## src/rtl/cache_refill_controller.sv

```systemverilog
// Data-cache miss handler: writes back a dirty victim line as a word burst,
// fetches the missing line as a word burst, then delivers it to the cache
// in a single fill strobe while holding the pipeline stalled.
module cache_refill_controller #(
    parameter int WIDTH      = 32,
    parameter int BLOCK_SIZE = 16
) (
    input  logic                    clk,
    input  logic                    rst,
    input  logic                    miss_req,
    input  logic [WIDTH-1:0]        miss_addr,
    input  logic                    wb_dirty,
    input  logic [WIDTH-1:0]        wb_addr,
    input  logic [BLOCK_SIZE*8-1:0] wb_data,
    output logic                    stall,
    output logic                    fill_valid,
    output logic [WIDTH-1:0]        fill_addr,
    output logic [BLOCK_SIZE*8-1:0] fill_data,
    output logic                    mem_req,
    output logic                    mem_we,
    output logic [WIDTH-1:0]        mem_addr,
    output logic [WIDTH-1:0]        mem_wdata,
    input  logic                    mem_ack,
    input  logic [WIDTH-1:0]        mem_rdata
);

    localparam int BYTES_PER_WORD = WIDTH / 8;
    localparam int BEATS          = BLOCK_SIZE / BYTES_PER_WORD;
    localparam int CNT_W          = (BEATS > 1) ? $clog2(BEATS) : 1;
    localparam int OFF_W          = $clog2(BLOCK_SIZE);
    localparam int WORD_SHIFT     = $clog2(BYTES_PER_WORD);
    localparam int LINE_W         = BLOCK_SIZE * 8;

    localparam logic [1:0] S_IDLE  = 2'd0;
    localparam logic [1:0] S_WB    = 2'd1;
    localparam logic [1:0] S_FETCH = 2'd2;
    localparam logic [1:0] S_FILL  = 2'd3;

    logic [1:0]        state;
    logic [1:0]        state_next;
    logic [CNT_W-1:0]  beat_cnt;
    logic [WIDTH-1:0]  base_addr;
    logic [WIDTH-1:0]  victim_addr;
    logic [LINE_W-1:0] victim_line;
    logic [LINE_W-1:0] line_buf;
    logic [LINE_W-1:0] line_merged;
    logic [WIDTH-1:0]  beat_offset;
    logic              beat_done;
    logic              last_beat;

    assign beat_offset = WIDTH'(beat_cnt) << WORD_SHIFT;
    assign beat_done   = mem_req && mem_ack;
    assign last_beat   = (beat_cnt == CNT_W'(BEATS - 1));

    // Next-state selection; a beat only advances when memory acks it.
    // NOTE: every signal assigned in always_comb gets a default first, otherwise an unassigned path infers a latch.
    always_comb begin
        state_next = state;
        case (state)
            S_IDLE:  if (miss_req) state_next = wb_dirty ? S_WB : S_FETCH;
            S_WB:    if (beat_done && last_beat) state_next = S_FETCH;
            S_FETCH: if (beat_done && last_beat) state_next = S_FILL;
            S_FILL:  state_next = S_IDLE;
            default: state_next = S_IDLE;
        endcase
    end

    // Moore-style outputs, except stall which follows miss_req in IDLE so the miss cycle itself is frozen.
    always_comb begin
        stall      = 1'b1;
        fill_valid = 1'b0;
        mem_req    = 1'b0;
        mem_we     = 1'b0;
        mem_addr   = '0;
        mem_wdata  = '0;
        case (state)
            S_IDLE: stall = miss_req && !rst;
            S_WB: begin
                mem_req   = 1'b1;
                mem_we    = 1'b1;
                mem_addr  = victim_addr + beat_offset;
                mem_wdata = victim_line[beat_cnt*WIDTH +: WIDTH];
            end
            S_FETCH: begin
                mem_req  = 1'b1;
                mem_addr = base_addr + beat_offset;
            end
            S_FILL:  fill_valid = 1'b1;
            default: stall = 1'b0;
        endcase
    end

    // Line buffer with the current read beat merged in, used both for the buffer and the final fill.
    always_comb begin
        line_merged = line_buf;
        line_merged[beat_cnt*WIDTH +: WIDTH] = mem_rdata;
    end

    // State register and beat counter; the counter restarts on every state change.
    // NOTE: sequential state uses non-blocking assignments so every flop samples pre-edge values.
    always_ff @(posedge clk or posedge rst) begin
        if (rst) begin
            state    <= S_IDLE;
            beat_cnt <= '0;
        end else begin
            state <= state_next;
            if (state_next != state) begin
                beat_cnt <= '0;
            end else if (beat_done) begin
                beat_cnt <= beat_cnt + 1'b1;
            end
        end
    end

    // Capture the miss context in IDLE; later changes on the cache side are ignored.
    always_ff @(posedge clk or posedge rst) begin
        if (rst) begin
            base_addr   <= '0;
            victim_addr <= '0;
            victim_line <= '0;
        end else if (state == S_IDLE && miss_req) begin
            base_addr   <= {miss_addr[WIDTH-1:OFF_W], {OFF_W{1'b0}}};
            victim_addr <= wb_addr;
            victim_line <= wb_data;
        end
    end

    // Assemble fetched words; the fill outputs are loaded on the last ack and then held until the next refill.
    // NOTE: the line buffer is reset so a fetch aborted by reset can never leak words into a later fill.
    always_ff @(posedge clk or posedge rst) begin
        if (rst) begin
            line_buf  <= '0;
            fill_addr <= '0;
            fill_data <= '0;
        end else if (state == S_FETCH && beat_done) begin
            line_buf <= line_merged;
            if (last_beat) begin
                fill_addr <= base_addr;
                fill_data <= line_merged;
            end
        end
    end

endmodule

```

## config.mk

```make
export PLATFORM = ihp-sg13g2
export DESIGN_NAME = cache_refill_controller
export DESIGN_NICKNAME = d
export VERILOG_FILES = /design/src/rtl/cache_refill_controller.sv
export SDC_FILE = /design/constraint.sdc
export NUM_CORES = 1
export LEC_CHECK = 0
export BUFFER_PORTS_ARGS = -buffer_cell sg13g2_buf_4
export CAP_MARGIN = 10
export CORE_MARGIN = 20
export CORE_UTILIZATION = 45
export CTS_CLUSTER_SIZE = 8
export DETAILED_ROUTE_END_ITERATION = 8
export HOLD_SLACK_MARGIN = 0.02
export PLACE_DENSITY = 0.7
export REMOVE_ABC_BUFFERS = 1
export SYNTH_ARGS = -nofsm -noshare
export SYNTH_HDL_FRONTEND = slang
export SYNTH_SLANG_ARGS = --single-unit
```

## constraint.sdc

```tcl
create_clock -name clk -period 27.4 [get_ports clk]
set_input_delay 4.11 -clock clk [delete_from_list [all_inputs] [get_ports clk]]
set_output_delay 4.11 -clock clk [all_outputs]
set_load 0.005 [all_outputs]
```

==> results of run 1 <==
==> flip-flops by register name (all words and copies together), names as in the netlist <==
register     count
fill_data      128
victim_line    128
line_buf        96
victim_addr     32
base_addr       28
fill_addr       28
beat_cnt         2
state            2
==> cell families after synthesis <==
group / Yosys count / synth area share, %
flip-flops: 444 / 63.2
buffers and inverters: 105 / 3.65
AO/OA/AOI/OAI: 41 / 1.12
other: 1 / 0.0211
multiplexers: 472 / 26.8
AND/OR/NAND/NOR: 136 / 3.90
XOR/XNOR: 31 / 1.31
==> critical path: cells and delay by family <==
kind / cells / cell delay, ns
buffers and inverters: 3 / 0.27
AOI/OAI and AO/OA: 1 / 0.17
==> final cells by class <==
cell class / instances / area [µm²] / area share (%)
sequential: 444 / 21800 / 49.7
multi-input combinational: 680 / 11400 / 26.0
timing repair buffer: 613 / 7700 / 17.6
clock buffer: 65 / 2750 / 6.29
inverter: 20 / 111 / 0.253
tie: 4 / 29.0 / 0.0664
clock inverter: 1 / 10.9 / 0.0249
==> worst paths after layout <==
kind                                   endpoint  slack, ns  depth (start not counted)
worst max-delay path                      stall      18.73                          4
worst min-delay path              fill_data[21]       0.31                          1
worst max register to register   fill_data[105]      24.28                         11
worst min register to register    fill_data[21]       0.31                          1
max in group asynchronous          fill_data[7]      21.34                         10
min in group asynchronous       victim_line[40]       4.11                          2
==> cells in the final DEF, fill, tap and decap left out, types with 6 or more instances in the layout <==
master / Yosys / routed
nand3_1: 6 / 6
mux4_1: 32 / 32
buf_4: 15 / 448
dfrbpq_1: 444 / 444
nor2b_1: 33 / 33
buf_16: 0 / 56
inv_1: 19 / 19
nor4_2: 8 / 8
nor3_1: 6 / 6
buf_1: 24 / 165
xnor2_1: 29 / 29
mux2_1: 440 / 440
nor4_1: 7 / 7
o21ai_1: 34 / 34
nand2_1: 45 / 45
buf_8: 23 / 9
nor2_1: 6 / 6
==> Yosys cell counts, drive strengths merged <==
cell	instances
nand2	46
buf	85
tielo	1
nor2	7
xor2	2
a21oi	1
and3	2
and2	5
a21o	1
and4	5
nor3	11
o21ai	34
nor4	15
nand4	5
mux2	440
a22oi	5
nor2b	33
mux4	32
inv	20
dfrbpq	444
nand2b	1
nand3	6
xnor2	29
==> metrics by stage <==
stage	area, µm²	utilization (%)
4_1_cts	43700	58.2
3_3_place_gp	41000	54.5
6_report	43700	58.2
5_1_grt	43700	58.2
2_1_floorplan	33300	-
3_5_place_dp	41000	54.5
==> power by group through the flow <==
stage               registers (mW)  clock network, mW  logic [mW]
floorplan                     1.30                  0       0.382
global placement              1.30                  0       0.498
detailed placement            1.30                  0       0.502
CTS                           1.30              0.502       0.505
global route                  1.31              0.524       0.539
finish                        1.30              0.499       0.499
==> routing by layer <==
layer	GRT usage (%)	vias up	part of all wire [%]	wire (µm)
Metal1	-	5970	-	-
Metal2	19.3	5301	46	33300
Metal5	0	-	0.19	138
Metal4	0	6	0.57	406
Metal3	17.5	67	53	37800
==> flow_summary.ini, run 1 <==
[clock_tree]
cts_tree = built
clock-root-buffer = buf_8
path_clk_slew_ns = 0.03
cts_resized = 0
cts-hold-fix-buffers = 0
numCtsBuffers = 65
h-tree-depth = 3
clock-sinks = 444
clk_path_buf_depth = 3
cts_setup_buffers = 0
clk_latency_ns = 0.35

[critical_path]
crit_chain = buf_4 > inv_1 > o21ai_1 > buf_4
cp_slowest_cell = o21ai_1
startpoint = miss_req
critPathRequiredTime_ns = 23.29
cp_max_fo = 4
cp_common_cell = buf_4
arrival_ns = 4.56
worstSetupPathType = input pin to output pin
cpPeakStageDelay_ns = 0.17
start_kind = input pin
r2r_start = beat_cnt[0]
cp-end-kind = output pin

[power_and_ir_drop]
p_leak_nw = 2380
seqPwrFrac_pct = 56.5
p_sw_uw = 451
pwr-share-comb_pct = 21.8
vdd_drop_max_mv = 1.36
p_int_mw = 1.84
p_sw_share_pct = 19.6
pwr-share-clk_pct = 21.8
p_total_mw = 2.29
powerDensity_nw_per_um2 = 52.4

[floorplanning]
die_x_um = 316
dieArea_um2 = 100000
dieHeight_um = 316
taps = 0
core_um2 = 75100
io_pins = 457
rows = 72
initial_core_util_pct = 45.8

[layout]
final_nets = 2057
drive_gt1_share_pct = 29.2
fillers = 3495
diodes = 0
instances_no_fill = 1827
syn_to_final_growth_pct = 27.2

[sta]
tns_ns = 0
slew_headroom_pct = 81.5
finalCritPeriodShare_pct = 31.6
clock_skew_ns = 0.00964
setup_ws_ns = 18.73
tightest_slew_ns = 0.464
slew_violations = 0
period_needed_ns = 8.67
worst_hold_slack_ns = 0.312
hold_violations = 0
drv_fanout = 0
finalSetupViolCount = 0
max_freq_ghz = 0.115
rsz0062_at_grt = false

[synth]
syn_avg_cell_area_um2 = 28.0
synth-seq-area-share_pct = 63.2
ys_ff_latch = 444
ys_warn_count = 1
synth_cell_type_count = 32
synthesis.area_um2 = 34400
yosys.area.top_type_share_pct = 63.2
synth_area_leaders = dfrbpq_1 63%, mux2_1 23%, mux4_1 3.5%
synthCells = 1230
yosysTopAreaCell = dfrbpq_1

[route]
wl_um = 71700
drtPass1Iterations = 4
wire_per_inst_um = 39.3
vias_per_cell = 6.21
drt_iter0_drc = 416
drc = 0
ant_nets = 0
vias = 11300

[global_routing]
grt_util_all_layers_pct = 9.18
gr-total-overflow = 0
grt_pass1_wl_um = 104000
grt_max_degree = 9
grt_pass1_vias = 13100
antenna_found_initial = 0

[hold_path]
min-delay-path-class = register to register
hp-start = line_buf[21]

[place]
globalplace.congestion = 0.626
dp_hpwl_um = 58300
dp.cells = 1761
pre_cts_ws_ns = 18.76
io_buffer_count = 448

[outcome]
status = completed

[run]
drv_cap = 0
(Power assumes the default switching activity.)
==> run 2: changes to the inputs <==
clock period = 8.45 ns   (was 27.4 ns; I/O delays follow)
==> run 2 against run 1 <==
Effect of this change:
- register-to-register slack worse by 18 ns
- final cell count about the same
- first-iteration DRC count down 4.3%
==> flow_summary.ini, run 2 (synthesis gave the netlist of run 1 again) <==
[outcome]
status = completed

[sta]
slew_headroom_pct = 83.0
drv_fanout = 0
finalSetupViolCount = 0
rsz0062_at_grt = false
worst_hold_slack_ns = 0.307
max_freq_ghz = 0.263
period_needed_ns = 3.80
clock_skew_ns = 0.0115
slew_violations = 0
finalCritPeriodShare_pct = 45.0
hold_violations = 0
tightest_slew_ns = 0.427

[power_and_ir_drop]
vdd_drop_max_mv = 2.51
p_total_mw = 7.45
powerDensity_nw_per_um2 = 170
p_leak_nw = 2370

[hold_path]
whs_endpoint = fill_data[94]
hp-start = line_buf[94]
holdPathStages = 1
min-delay-path-class = register to register

[clock_tree]
clk_latency_ns = 0.35
cts_setup_buffers = 0
numCtsBuffers = 65
cts_resized = 0
h-tree-depth = 3
clock-sinks = 444
clk_path_buf_depth = 3
path_clk_slew_ns = 0.03
clock-root-buffer = buf_8
cts-hold-fix-buffers = 0
cts_tree = built

[layout]
syn_to_final_growth_pct = 27.2
fillers = 3536
final_cell_mix = 448 x buf_4, 444 x dfrbpq_1, 440 x mux2_1
utilization_pct = 58.2
final_cell_area_um2 = 43700
drive_gt1_share_pct = 29.2
final_nets = 2058
layout_commonest_cell = buf_4
top_regs = fill_data x128, victim_line x128, line_buf x96
diodes = 0

[global_routing]
busiest_layer = Metal2
grtUsagemetal4_pct = 0.0639
global_route.usage.metal2_pct = 19.8
grt_max_degree = 9
antenna_found_initial = 0
grt_pass1_wl_um = 105000
grt_pass1_vias = 12900
gr-total-overflow = 0
grt_util_all_layers_pct = 9.26
grt_util_metal3_pct = 17.4

[route]
drtPass1Iterations = 4
drt_iter0_drc = 398
vias = 11300
wire_per_inst_um = 39.5
vias_per_cell = 6.21
wl_um = 72300
drc = 0
ant_nets = 0

[critical_path]
r2r_start = beat_cnt[1]
cp_max_fo = 8
worstSetupPathType = register to output pin
cp-end-kind = output pin
r2r-end = fill_data[121]
start_kind = register
reg2reg_depth = 9
critPathRequiredTime_ns = 7.18
rrSetupSlack_ns = 5.83
arrival_ns = 2.53

[floorplanning]
dieArea_um2 = 100000
initial_core_util_pct = 45.8
dieHeight_um = 316
die_x_um = 316
rows = 72
taps = 0
io_pins = 457
core_um2 = 75100

[place]
dp_hpwl_um = 58700
placed_area_um2 = 41000
io_buffer_count = 448
globalplace.congestion = 0.628

[run]
drv_cap = 0
run 2: changes by cell type in the layout (fill, tap and decap cells not counted), sizes merged:
| cell | previous run | this run |
|---|---|---|
| buf | 678 | 679 |
run 2: how the worst max path moves through the flow:
stage                 from              to  slack, ns  cells after the start
6_report       beat_cnt[0]   mem_wdata[19]       4.65                      8
5_1_grt        beat_cnt[0]   mem_wdata[19]       4.41                      8
4_1_cts        beat_cnt[0]   mem_wdata[19]       4.55                      8
3_5_place_dp       mem_ack  fill_data[121]       4.91                      9
3_3_place_gp       mem_ack   fill_data[16]       4.90                      9
2_1_floorplan          rst   base_addr[10]      -0.49                      1
run 2: per-layer routing:
layer	share of wire, %	wire length, µm
Metal2	47	33800
Metal3	53	38000
Metal4	0.66	477
Metal5	0.0042	3
run 2: report_power, final:
group	internal, mW	switching, mW	total, mW
Combinational	1.05	0.577	1.63
Sequential	3.89	0.314	4.20
Clock	1.04	0.584	1.62
Total	5.97	1.47	7.45
run 2: stage by stage:
stage	setup TNS (ns)	setup WS [ns]	instances
after floorplan	-216.65	-0.488	1148
after global placement	0	4.90	1762
after detailed placement	0	4.91	1762
after CTS	0	4.55	1828
after global routing	0	4.41	1828
final	0	4.65	1828
run 2: area by class of cell:
class	instances	area, µm²	share of cell area [%]
Sequential cell	444	21800	49.7
Multi-Input combinational cell	680	11400	26.0
Timing Repair Buffer	614	7710	17.6
Clock buffer	65	2750	6.29
Inverter	20	111	0.253
Tie cell	4	29.0	0.0664
Clock inverter	1	10.9	0.0249
run 2: critical path: stages, from the launching register on:
cell	delay [ns]
dfrbpq_1	0.22
buf_1	0.17
buf_1	0.24
buf_1	0.31
buf_1	0.39
buf_1	0.35
mux4_1	0.23
nor2b_1	0.13
buf_4	0.13
